File: src/rtl/imem_arbiter_if.sv
// imem_arbiter_if: core fetch, host loader and instruction-memory port signals of the arbiter.
interface imem_arbiter_if #(
  parameter int NUM_CORES       = 4,
  parameter int DATAPATH_WIDTH  = 64,
  parameter int INST_ADDR_WIDTH = 9
);
  logic                                 en;
  logic [NUM_CORES-1:0]                 core_req;
  logic [NUM_CORES*INST_ADDR_WIDTH-1:0] core_addr;
  logic [NUM_CORES-1:0]                 core_gnt;
  logic [NUM_CORES-1:0]                 core_rvalid;
  logic [DATAPATH_WIDTH-1:0]            core_rdata;
  logic                                 host_wr_en;
  logic [INST_ADDR_WIDTH-1:0]           host_wr_addr;
  logic [DATAPATH_WIDTH-1:0]            host_wr_data;
  logic                                 mem_en;
  logic                                 mem_we;
  logic [INST_ADDR_WIDTH-1:0]           mem_addr;
  logic [DATAPATH_WIDTH-1:0]            mem_wdata;
  logic [DATAPATH_WIDTH-1:0]            mem_rdata;
  modport master (
    output en, core_req, core_addr, host_wr_en, host_wr_addr, host_wr_data, mem_rdata,
    input  core_gnt, core_rvalid, core_rdata, mem_en, mem_we, mem_addr, mem_wdata
  );
  modport slave (
    input  en, core_req, core_addr, host_wr_en, host_wr_addr, host_wr_data, mem_rdata,
    output core_gnt, core_rvalid, core_rdata, mem_en, mem_we, mem_addr, mem_wdata
  );
endinterface

File: src/rtl/imem_arbiter.sv
// imem_arbiter: round-robin sharing of one instruction memory port among cores, host writes first.
module imem_arbiter #(
  parameter int NUM_CORES       = 4,
  parameter int DATAPATH_WIDTH  = 64,
  parameter int INST_ADDR_WIDTH = 9,
  parameter int MEM_LATENCY     = 1
) (
  input logic           clk,
  input logic           reset,
  imem_arbiter_if.slave bus
);
  localparam int IW = $clog2(NUM_CORES);
  localparam int D  = MEM_LATENCY + 1;
  logic [IW-1:0]                r_ptr;
  logic [IW-1:0]                w_win;
  logic                         w_rd;
  logic [D-1:0]                 r_vld;
  logic [D-1:0][IW-1:0]         r_own;
  logic [NUM_CORES-1:0]         r_gnt;
  logic [NUM_CORES-1:0]         r_rvalid;
  logic [DATAPATH_WIDTH-1:0]    r_rdata;
  logic                         r_mem_en;
  logic                         r_mem_we;
  logic [INST_ADDR_WIDTH-1:0]   r_mem_addr;
  logic [DATAPATH_WIDTH-1:0]    r_mem_wdata;
  // Scan downward so the requester closest after the pointer is written last and wins.
  always_comb begin
    w_win = r_ptr;
    for (int k = NUM_CORES; k >= 1; k--)
      if (bus.core_req[IW'((int'(r_ptr) + k) % NUM_CORES)]) w_win = IW'((int'(r_ptr) + k) % NUM_CORES);
  end
  assign w_rd = bus.en && |bus.core_req && !bus.host_wr_en;
  always_ff @(posedge clk or negedge reset) begin
    if (!reset) begin
      r_ptr       <= IW'(NUM_CORES - 1);
      r_vld       <= '0;
      r_own       <= '0;
      r_gnt       <= '0;
      r_rvalid    <= '0;
      r_rdata     <= '0;
      r_mem_en    <= 1'b0;
      r_mem_we    <= 1'b0;
      r_mem_addr  <= '0;
      r_mem_wdata <= '0;
    end else begin
      r_mem_en <= bus.host_wr_en || w_rd;
      r_mem_we <= bus.host_wr_en;
      if (bus.host_wr_en) begin
        r_mem_addr  <= bus.host_wr_addr;
        r_mem_wdata <= bus.host_wr_data;
      end else if (w_rd) r_mem_addr <= bus.core_addr[int'(w_win)*INST_ADDR_WIDTH +: INST_ADDR_WIDTH];
      r_gnt <= w_rd ? NUM_CORES'(1) << w_win : '0;
      if (w_rd) r_ptr <= w_win;
      // Stage D-1 lines up with the cycle the memory presents the word for that read.
      r_vld    <= {r_vld[D-2:0], w_rd};
      r_own    <= {r_own[D-2:0], w_win};
      r_rvalid <= r_vld[D-1] ? NUM_CORES'(1) << r_own[D-1] : '0;
      if (r_vld[D-1]) r_rdata <= bus.mem_rdata;
    end
  end
  assign bus.core_gnt    = r_gnt;
  assign bus.core_rvalid = r_rvalid;
  assign bus.core_rdata  = r_rdata;
  assign bus.mem_en      = r_mem_en;
  assign bus.mem_we      = r_mem_we;
  assign bus.mem_addr    = r_mem_addr;
  assign bus.mem_wdata   = r_mem_wdata;
endmodule

File: src/flat_wrapper.sv
// flat-port wrapper written by rule: the top's interface ports become plain ports
module imem_arbiter_flat 
#(
  parameter int NUM_CORES       = 4,
  parameter int DATAPATH_WIDTH  = 64,
  parameter int INST_ADDR_WIDTH = 9,
  parameter int MEM_LATENCY     = 1
)
  (clk, reset, bus_en, bus_core_req, bus_core_addr, bus_host_wr_en, bus_host_wr_addr, bus_host_wr_data, bus_mem_rdata, bus_core_gnt, bus_core_rvalid, bus_core_rdata, bus_mem_en, bus_mem_we, bus_mem_addr, bus_mem_wdata);
  imem_arbiter_if #(.NUM_CORES(NUM_CORES), .DATAPATH_WIDTH(DATAPATH_WIDTH), .INST_ADDR_WIDTH(INST_ADDR_WIDTH)) bus_i ();
  input logic clk;
  input logic reset;
  input wire logic [$bits(bus_i.en)-1:0] bus_en;
  input wire logic [$bits(bus_i.core_req)-1:0] bus_core_req;
  input wire logic [$bits(bus_i.core_addr)-1:0] bus_core_addr;
  input wire logic [$bits(bus_i.host_wr_en)-1:0] bus_host_wr_en;
  input wire logic [$bits(bus_i.host_wr_addr)-1:0] bus_host_wr_addr;
  input wire logic [$bits(bus_i.host_wr_data)-1:0] bus_host_wr_data;
  input wire logic [$bits(bus_i.mem_rdata)-1:0] bus_mem_rdata;
  output wire logic [$bits(bus_i.core_gnt)-1:0] bus_core_gnt;
  output wire logic [$bits(bus_i.core_rvalid)-1:0] bus_core_rvalid;
  output wire logic [$bits(bus_i.core_rdata)-1:0] bus_core_rdata;
  output wire logic [$bits(bus_i.mem_en)-1:0] bus_mem_en;
  output wire logic [$bits(bus_i.mem_we)-1:0] bus_mem_we;
  output wire logic [$bits(bus_i.mem_addr)-1:0] bus_mem_addr;
  output wire logic [$bits(bus_i.mem_wdata)-1:0] bus_mem_wdata;
  assign bus_i.en = bus_en;
  assign bus_i.core_req = bus_core_req;
  assign bus_i.core_addr = bus_core_addr;
  assign bus_i.host_wr_en = bus_host_wr_en;
  assign bus_i.host_wr_addr = bus_host_wr_addr;
  assign bus_i.host_wr_data = bus_host_wr_data;
  assign bus_i.mem_rdata = bus_mem_rdata;
  assign bus_core_gnt = bus_i.core_gnt;
  assign bus_core_rvalid = bus_i.core_rvalid;
  assign bus_core_rdata = bus_i.core_rdata;
  assign bus_mem_en = bus_i.mem_en;
  assign bus_mem_we = bus_i.mem_we;
  assign bus_mem_addr = bus_i.mem_addr;
  assign bus_mem_wdata = bus_i.mem_wdata;
  imem_arbiter #(.NUM_CORES(NUM_CORES), .DATAPATH_WIDTH(DATAPATH_WIDTH), .INST_ADDR_WIDTH(INST_ADDR_WIDTH), .MEM_LATENCY(MEM_LATENCY)) u_core (.clk(clk), .reset(reset), .bus(bus_i));
endmodule
File: config.mk
export PLATFORM = asap7
export DESIGN_NAME = imem_arbiter_flat
export DESIGN_NICKNAME = d
export VERILOG_FILES = /design/src/rtl/imem_arbiter_if.sv /design/src/rtl/imem_arbiter.sv /design/src/flat_wrapper.sv
export SDC_FILE = /design/constraint.sdc
export NUM_CORES = 1
export LEC_CHECK = 0
export BUFFER_PORTS_ARGS = -buffer_cell BUFx2_ASAP7_75t_R
export CAP_MARGIN = 30
export CORE_MARGIN = 1.2
export CORE_UTILIZATION = 45
export CORNER = TC
export CTS_CLUSTER_SIZE = 12
export DETAILED_ROUTE_END_ITERATION = 10
export PLACE_DENSITY = 0.78
export SKIP_LAST_GASP = 1
export SLEW_MARGIN = 20
export SYNTH_ARGS = -nofsm -noshare
export SYNTH_HDL_FRONTEND = slang
export SYNTH_SLANG_ARGS = --single-unit
File: constraint.sdc
# times in ps, capacitances in fF
create_clock -name clk -period 240 [get_ports clk]
set_input_delay 12 -clock clk [delete_from_list [all_inputs] [get_ports clk]]
set_output_delay 12 -clock clk [all_outputs]
set_load 2 [all_outputs]
### Word level (Yosys, flattened, before mapping)

Cells that the tools add are included.

* memory bits (writable): 0
* bits in read-only memories: 0
* bits in latches: 0
* memories: 0
* input bits: 181
* output and inout port bits: 147
* register bits: 155
* logic and storage cells: 49

* bitwise gates (word level): 0
* reduce and logical (&&, ||, !) cells: 6
* equal/unequal tests: 0
* muxes and demuxes: 20
* $lt $le $gt $ge: 4
* div/mod/pow operators: 0
* multiply operators: 1
* shift operators: 3
* add/sub/neg operators: 4

Operators by type and width (number)
* $shiftx A36 B32 Y9: 1
* $mux W9: 2
* $lt A2 B4 Y1 const B: 4
* $bmux W1 S2: 4
* $mux W1: 8
* $mux W2: 4
* $mux W4: 2
* $shl A1 B2 Y4 const A: 2
* $mul A2 B4 Y6 const B: 1
* $add A2 B1 Y2 const B: 2
* $add A2 B2 Y2 const B: 2
* $reduce_or A4 Y1: 1
* $logic_and A1 B1 Y1: 2
* $reduce_bool A2 Y1: 1
* $logic_not A1 Y1: 1
* $logic_or A1 B1 Y1: 1

### Longest topological paths before layout

Gate-level depths: netlist (run 1).

* word-level depth: 12
* depth in mapped cells: 8
* mapped depth without buffers: 7

### Worst setup path before layout (run 1)

OpenSTA, ideal clock, no wires.

* path kind: reg-to-reg
* start point: reg u_core.r_ptr[0]
* end point: reg u_core.r_mem_addr[1], in the netlist u_core.bus.mem_addr[1]
* arrival: 244.1 ps
* setup slack: -29.3 ps
* period minus slack after synthesis: 269.3 ps
* cell stages (with the launch flop): 8
* buffers on the path: 1
* required time: 214.8 ps
* library setup time: 25.2 ps
* cell sequence: DFFASRHQNx1 > NAND2x2 > OA211x2 > OA21x2 > BUFx2 > NAND2x1 > AO32x1 > AOI21x1

* word-level cells in the longest chain between the ends: 12
* elaborated cells on any way between the ends: 24
* classes of those cells: add/sub: 4; mul: 1; shift: 1; mux: 18

RTL lines
* start, declared: line imem_arbiter.sv:14 `logic [IW-1:0] r_ptr;`
* start signal, assigned: line imem_arbiter.sv:35 `r_ptr <= IW'(NUM_CORES - 1);`
* start signal, assigned: line imem_arbiter.sv:53 `if (w_rd) r_ptr <= w_win;`
* $add A2 B1 Y2: line imem_arbiter.sv:30 `if (bus.core_req[IW'((int'(r_ptr) + k) % NUM_CORES)]) w_win = IW'((int'(r_ptr) + k) % NUM_CORES);`
* $bmux W1 S2: line imem_arbiter.sv:30
* $mux W1 (not written as such) (2 in a row): line imem_arbiter.sv:30
* $mux W2 (3 in a row): line imem_arbiter.sv:30
* $mux W2 (*): line imem_arbiter.sv:30
* $mul A2 B4 Y6 (*): line imem_arbiter.sv:51 `end else if (w_rd) r_mem_addr <= bus.core_addr[int'(w_win)*INST_ADDR_WIDTH +: INST_ADDR_WIDTH];`
* $shiftx A36 B32 Y9 (*): line imem_arbiter.sv:51
* $mux W9 (*): line imem_arbiter.sv:51
* $mux W9 (*): line imem_arbiter.sv:48 `if (bus.host_wr_en) begin`
* end signal, assigned: line imem_arbiter.sv:49 `r_mem_addr <= bus.host_wr_addr;`
* end signal, assigned: line imem_arbiter.sv:51
* end, declared: line imem_arbiter.sv:24 `logic [INST_ADDR_WIDTH-1:0] r_mem_addr;`

Every way passes the cells marked *; elsewhere a longest branch is shown, timed or not. The select of a mux whose other input is x is not followed.
A chain may end at the register's enable or synchronous reset.

### Worst setup path in the final report (run 1)

Same ends and word-level chain as after synthesis.

==> results of run 1 <==
## report_power, final
part	internal, mW	switching, mW
sequential	0.723	0.0569
combinational	0.438	0.404
clock	0.364	0.353
## per-layer routing
metal	track usage, %	share of wire [%]	vias up
M1	-	-	4125
M2	25.3	27	5888
M4	5.16	15	225
M6	0	0	0
M7	0	0	-
M5	4.17	5.6	0
M3	24.5	52	1403
## cells by family after synthesis
group / share of synthesized area, %
compound gates: 16.5
buf+inv: 10.6
flops: 58.2
other cells: 0.0433
simple gates: 14.7
## repair_timing
item                                   in CTS  in global routing
setup endpoints to repair                  13                 14
gates resized for setup                     2                  3
hold buffers                              265                318
endpoints found under the hold margin     177                142
cloned                                      1                  0
## cells in the final DEF, fill, tap and decap left out, types with 7 or more instances in the layout
cell type,netlist,layout
AND2x2,64,64
AND3x1,7,7
AO21x1,128,127
AO22x1,9,9
AO32x1,9,9
AOI21x1,20,20
BUFx10,0,19
BUFx2,34,908
BUFx3,2,13
BUFx6f,0,10
DFFASRHQNx1,155,155
INVx1,169,168
NAND2x1,30,29
NOR2x1,64,64
TIEHIx1,1,155
## worst max-delay path, delay by kind of cell, from the launching register on
kind / cells / cell delay [ps]
buffers and inverters: 1 / 33
DFF: 1 / 79
AOI/OAI and AO/OA: 5 / 118
and+or+nand+nor: 1 / 27
## final cells by class
type | count | area, sq um | area share (%)
clock buffer | 19 | 3.78 | 2.06
timing repair buffer | 935 | 69.6 | 38.0
clock inverter | 13 | 2.11 | 1.15
tap | 108 | 3.15 | 1.72
sequential | 155 | 58.8 | 32.1
tie | 155 | 6.78 | 3.70
inverter | 171 | 7.55 | 4.12
multi-input combinational | 343 | 31.6 | 17.2
## sequential cells by signal, summed over array words and instances (netlist names)
signal,flops
u_core.bus.core_rdata,64
u_core.bus.mem_en,1
u_core.r_ptr,2
u_core.bus.mem_addr,9
u_core.r_vld,2
u_core.bus.core_rvalid,4
u_core.r_own,4
u_core.bus.core_gnt,4
u_core.bus.mem_wdata,64
u_core.bus.mem_we,1
## worst max path at each step
stage	from	endpoint	slack, ps
final	u_core.r_ptr[0]	u_core.bus.mem_addr[1]	-41
after global routing	u_core.r_ptr[0]	u_core.bus.mem_addr[7]	-48
after CTS	u_core.r_ptr[0]	u_core.bus.mem_addr[5]	-35
after detailed placement	u_core.r_ptr[0]	u_core.bus.mem_addr[3]	-33
after global placement	u_core.r_ptr[0]	u_core.bus.mem_addr[1]	-28
after floorplan	u_core.r_ptr[0]	u_core.bus.mem_addr[8]	-27
## metrics by stage
stage	std cells	instance area (sq um)	power (mW)	util, %	TNS (ps)
after global routing	1899	183	2.39	84.4	-478
final	1899	183	2.34	84.4	-386
after detailed placement	1283	135	1.39	62.0	-299
after CTS	1581	160	2.19	73.7	-313
after floorplan	862	108	1.18	-	-235
after global placement	1283	135	1.38	62.0	-240
==> impl_metrics.env, run 1 <==
export IMPL_drive_gt1_share_pct=58.3
export IMPL_ios=328
export IMPL_cts_setup_buffers=0
export IMPL_cts_max_path_buffers=2
export IMPL_ys_seq_area_share_pct=58.2
export IMPL_fin_ws_ps=-40.9
export IMPL_wl_m4_um=614
export IMPL_critPathMaxStageDelay_ps=79
export IMPL_start_util_pct=46.5
export IMPL_syn_inst=708
export IMPL_area_delta_synth_final_pct=81.5
export IMPL_r2r_start="u_core.r_ptr[0]"
export IMPL_p_leak_nw=131
export IMPL_nets=1959
export IMPL_vias=11600
export IMPL_critPathMaxFanout=10
export IMPL_clk_pin_slew_ps=18
export IMPL_drc=0
export IMPL_first_global_vias=8958
export IMPL_row_count=54
export IMPL_setup_violations=13
export IMPL_synth_area_top_cells="DFFASRHQNx1 (58%), AO21x1 (11%), INVx1 (7.3%), AND2x2 (5.5%), NOR2x1 (5.5%)"
export IMPL_status="finished, violations left"
export IMPL_worstSetupEndpointType="register"
export IMPL_synth_warnings=1
export IMPL_port_buffers=327
export IMPL_fmax_ghz=3.56
export IMPL_avgSynthCellArea_sq_um=0.143
export IMPL_crit_path_start_kind="register"
export IMPL_crit_type="register to register"
export IMPL_synth_most_common_cell="INVx1"
export IMPL_reg2reg_depth=7
export IMPL_cts_sinks=155
export IMPL_clk_latency_ps=85
export IMPL_synthArstFlopShare_pct=100
export IMPL_core_sq_um=217
export IMPL_grt_pass1_wl_mm=4.63
export IMPL_grt_max_degree=74
export IMPL_cts_max_level=4
export IMPL_wl_m2_mm=1.10
export IMPL_ys_flop_type="DFFASRHQNx1"
export IMPL_viasPerCell=6.13
export IMPL_holdPathStages=4
export IMPL_preCtsSetupSlack_ps=-33.1
export IMPL_die_y_um=17.4
export IMPL_die_w_um=17.4
export IMPL_relSlewSlack_pct=45.2
export IMPL_holdWs_ps=-27.8
export IMPL_fin_crit_sh_pct=117
export IMPL_worst_r2r_endpoint="u_core.bus.mem_addr[1]"
export IMPL_rsz0062_at_grt="yes"
export IMPL_cts_tree="done"
export IMPL_synth_cell_types=22
export IMPL_worst_pin_slew_ps=175
export IMPL_die_area_sq_um=302
export IMPL_yosys_area_top_type="DFFASRHQNx1"
export IMPL_hold_path_end="u_core.bus.mem_addr[4]"
export IMPL_post_drt_wl_per_cell_um=2.12
export IMPL_dr_wl_m3_mm=2.09
export IMPL_synth_top_area_share_pct=58.2
export IMPL_root_buffer="BUFx4"
export IMPL_r2r_slack_ps=-41
export IMPL_synth_commonest_cells="INVx1 (169), DFFASRHQNx1 (155), AO21x1 (128), AND2x2 (64), NOR2x1 (64)"
export IMPL_synth_seq_cells=155
export IMPL_routed_wl_mm=4.03
export IMPL_fill_cells=673
export IMPL_hold_viol_final=9
export IMPL_fin_worst_skew_ps=5.51
export IMPL_worstPathCellList="NAND2x1 > OA211x2 > OA21x2 > BUFx3 > AOI21x1 > AO32x1 > AOI21x1"
export IMPL_first_iter_violations=227
export IMPL_hp_start="bus_core_addr[31]"
export IMPL_drv_slew=0
export IMPL_grt_overflow=0
export IMPL_hp_class="primary input to register"
export IMPL_power_density_nw_per_um2=12800
export IMPL_grt_usage_pct=12.0
export IMPL_diodes=0
export IMPL_firstDrtPassIters=4
export IMPL_violations="negative hold slack, negative setup slack"
export IMPL_ant_nets=0
export IMPL_maxCapViolCount=0
export IMPL_arrival_ps=345
export IMPL_cts_made_buffers=17
export IMPL_place_gp_congestion=0.541
export IMPL_dpl_hpwl_mm=1.95
export IMPL_peakVddDrop_mv=5.75
export IMPL_path_common_cell="AOI21x1"
export IMPL_cp_slowest_cell="DFFASRHQNx1"
export IMPL_period_minus_slack_ps=281
export IMPL_cp_required_ps=304
export IMPL_syn_cell_area_sq_um=101
No activity file was read; power rests on OpenSTA's default activity.
==> run 2, diff against run 1 <==
Settings changed: ABC_AREA set to 1, CORE_UTILIZATION 45 to 46, PLACE_DENSITY 0.78 to 0.79.
==> run 2 against run 1 <==
Compared with the run above: the run still ends with negative hold slack, negative setup slack unresolved; design area rose by 4.0%; die area rose by 1.8%; setup slack got worse by 44 ps; non-clock buffer count rose by 26; power rose by 39%.
==> impl_metrics.env, run 2 <==
export IMPL_status="finished, violations left"
export IMPL_violations="negative hold slack, negative setup slack"
export IMPL_worstSetupEndpointType="register"
export IMPL_synthAdderAreaFrac_pct=0
export IMPL_viasPerCell=6.24
export IMPL_cts_sinks=155
export IMPL_grt_max_degree=69
export IMPL_ant_nets=0
export IMPL_nets=2022
export IMPL_root_buffer="BUFx4"
export IMPL_firstDrtPassIters=4
export IMPL_synth_warnings=1
export IMPL_synth_commonest_cells="INVx1 (158), DFFASRHQNx1 (155), NOR2x1 (146), AO21x1 (129), OAI21x1 (43)"
export IMPL_crit_path_start_kind="register"
export IMPL_routed_wl_mm=4.52
export IMPL_clk_pin_slew_ps=19
export IMPL_clk_latency_ps=85
export IMPL_holdPathStages=5
export IMPL_port_buffers=327
export IMPL_rsz0062_at_grt="yes"
export IMPL_fin_ws_ps=-84.7
export IMPL_synth_xor_xnor_area_share_pct=0.471
export IMPL_fill_cells=740
export IMPL_grt_pass1_wl_mm=4.99
export IMPL_final_common_cell="BUFx2"
export IMPL_critPathMaxFanout=8
export IMPL_maxCapViolCount=0
export IMPL_ys_seq_area_share_pct=55.8
export IMPL_dpl_cell_area_sq_um=140
export IMPL_synth_top_area_share_pct=55.8
export IMPL_ios=328
export IMPL_row_count=55
export IMPL_cp_slowest_cell="DFFASRHQNx1"
export IMPL_yosys_area_share_simple_pct=16.5
export IMPL_die_y_um=17.5
export IMPL_yosys_area_top_type="DFFASRHQNx1"
export IMPL_vias=12300
export IMPL_synth_cell_types=24
export IMPL_drive_gt1_share_pct=55.5
export IMPL_syn_cell_area_sq_um=105
export IMPL_dpl_hpwl_mm=2.05
export IMPL_grt_usage_pct=12.8
export IMPL_hp_class="primary input to register"
export IMPL_relSlewSlack_pct=44.2
export IMPL_p_leak_nw=135
export IMPL_mostFrequentLayoutCells="BUFx2 (929), INVx1 (156), DFFASRHQNx1 (155), TIEHIx1 (155), NOR2x1 (145)"
export IMPL_holdWs_ps=-31.3
export IMPL_cts_made_buffers=17
export IMPL_setup_violations=17
export IMPL_crit_family="buffers and inverters"
export IMPL_synth_comb_area_leader="compound AO/OA/AOI/OAI gates"
export IMPL_start_util_pct=47.1
export IMPL_period_minus_slack_ps=325
export IMPL_reg2reg_depth=12
export IMPL_final_util_pct=85.2
export IMPL_cts_tree="done"
export IMPL_first_global_vias=9531
export IMPL_syn_inst=742
export IMPL_critPathMaxStageDelay_ps=60
export IMPL_worstPathCellList="BUFx6f > XOR2x1 > OAI21x1 > NAND2x1 > AOI21x1 > XOR2x2 > INVx2 > BUFx6f > NOR2x2 > NOR2x1 > OAI21x1 > NAND2x1"
export IMPL_path_depth=12
export IMPL_area_delta_synth_final_pct=80.9
export IMPL_cp_required_ps=305
export IMPL_synth_compound_area_share_pct=17.7
export IMPL_power_total_mw=3.25
export IMPL_core_sq_um=224
export IMPL_ys_flop_type="DFFASRHQNx1"
export IMPL_synth_most_common_cell="INVx1"
export IMPL_die_w_um=17.5
export IMPL_fin_worst_skew_ps=5.80
export IMPL_synthArstFlopShare_pct=100
export IMPL_synth_area_top_cells="DFFASRHQNx1 (56%), NOR2x1 (12%), AO21x1 (11%), INVx1 (6.6%), OAI21x1 (4.8%)"
export IMPL_grt_overflow=0
export IMPL_post_drt_wl_per_cell_um=2.30
export IMPL_cts_max_path_buffers=2
export IMPL_worst_pin_slew_ps=179
export IMPL_die_area_sq_um=307
export IMPL_diodes=0
export IMPL_peakVddDrop_mv=10.9
export IMPL_fin_crit_sh_pct=135
export IMPL_hold_viol_final=8
export IMPL_power_density_nw_per_um2=17100
export IMPL_cts_max_level=4
export IMPL_drc=0
export IMPL_first_iter_violations=294
export IMPL_drv_slew=0
export IMPL_crit_type="register to register"
export IMPL_avgSynthCellArea_sq_um=0.142
export IMPL_arrival_ps=390
export IMPL_postLayoutCellArea_sq_um=191
export IMPL_synth_seq_cells=155
export IMPL_cp_num_buf_inv=3
export IMPL_place_gp_congestion=0.551
export IMPL_fmax_ghz=3.08
==> run 2: changes by cell type in the layout (fill, tap and decap cells not counted), moves of 9 or more <==
cell,change
NOR2x2,+9
NOR2x1,+81
AO22x1,-9
AOI21x1,-9
INVx1,-12
AO32x1,-9
AND2x2,-59
OAI21x1,+42
BUFx2,+21
==> run 2: metal layers <==
layer | GRT usage (%) | wire length [um] | up-vias
M2 | 26.9 | 1160 | 6271
M3 | 26.4 | 2360 | 1433
M4 | 5.44 | 696 | 268
M7 | 0 | 0 | -
M5 | 3.98 | 302 | 2
M6 | 0 | 0 | 0
M1 | - | - | 4281
==> run 2: logic make-up after synthesis <==
| logic type | Yosys count |
|---|---|
| buf+inv | 197 |
| flops | 155 |
| other cells | 1 |
| compound gates | 193 |
| xor+xnor | 3 |
| simple gates | 193 |
==> run 2: worst paths after layout <==
kind / startpoint / endpoint / slack [ps]
hold reg to reg: u_core.r_own[1] / u_core.r_own[3] / 43
setup reg to reg: u_core.r_ptr[0] / u_core.bus.mem_addr[6] / -85
setup / recovery: u_core.r_ptr[0] / u_core.bus.mem_addr[6] / -85
max in group asynchronous: reset / u_core.r_ptr[1] / 105
hold / removal: bus_core_addr[32] / u_core.bus.mem_addr[5] / -31
min in group asynchronous: reset / u_core.bus.mem_wdata[0] / 8
==> run 2: what timing repair did <==
| item | CTS | global route |
|---|---|---|
| gates resized for setup | 3 | 4 |
| endpoints found under the hold margin | 178 | 141 |
| setup buffers | 1 | 2 |
| hold buffers | 274 | 329 |
| pin swaps | 1 | 2 |
| gates cloned | 1 | 1 |
| endpoints found under the setup margin | 17 | 17 |
==> run 2: metrics by stage <==
stage | setup slack [ps] | setup TNS, ps | instances
global route | -96.5 | -1241 | 1964
global placement | -69.6 | -932 | 1324
detailed placement | -75.6 | -994 | 1324
floorplan | -73.0 | -1003 | 896
CTS | -76.3 | -1019 | 1632
finish | -84.7 | -1081 | 1964
==> run 2: layout make-up <==
| cell class | count | area, sq um | area share (%) |
|---|---|---|---|
| sequential | 155 | 58.8 | 30.8 |
| timing repair buffer | 961 | 71.7 | 37.6 |
| timing repair inverter | 1 | 0.0729 | 0.0382 |
| clock inverter | 14 | 2.80 | 1.47 |
| inverter | 161 | 7.20 | 3.78 |
| clock buffer | 18 | 3.44 | 1.81 |
| multi-input combinational | 389 | 36.6 | 19.2 |
| tap | 110 | 3.21 | 1.68 |
| tie | 155 | 6.78 | 3.56 |
==> run 2: worst min-delay path: stages <==
cell	delay, ps
BUFx2	16
OAI21x1	12
OAI21x1	10
OAI21x1	12
NAND2x1	6
==> run 2: report_power, final <==
| part | switching (mW) | internal, mW | leakage, nW |
|---|---|---|---|
| registers | 0.0889 | 0.777 | 26.5 |
| logic | 0.934 | 0.762 | 101 |
| clock network | 0.358 | 0.334 | 7.04 |
| total | 1.38 | 1.87 | 135 |
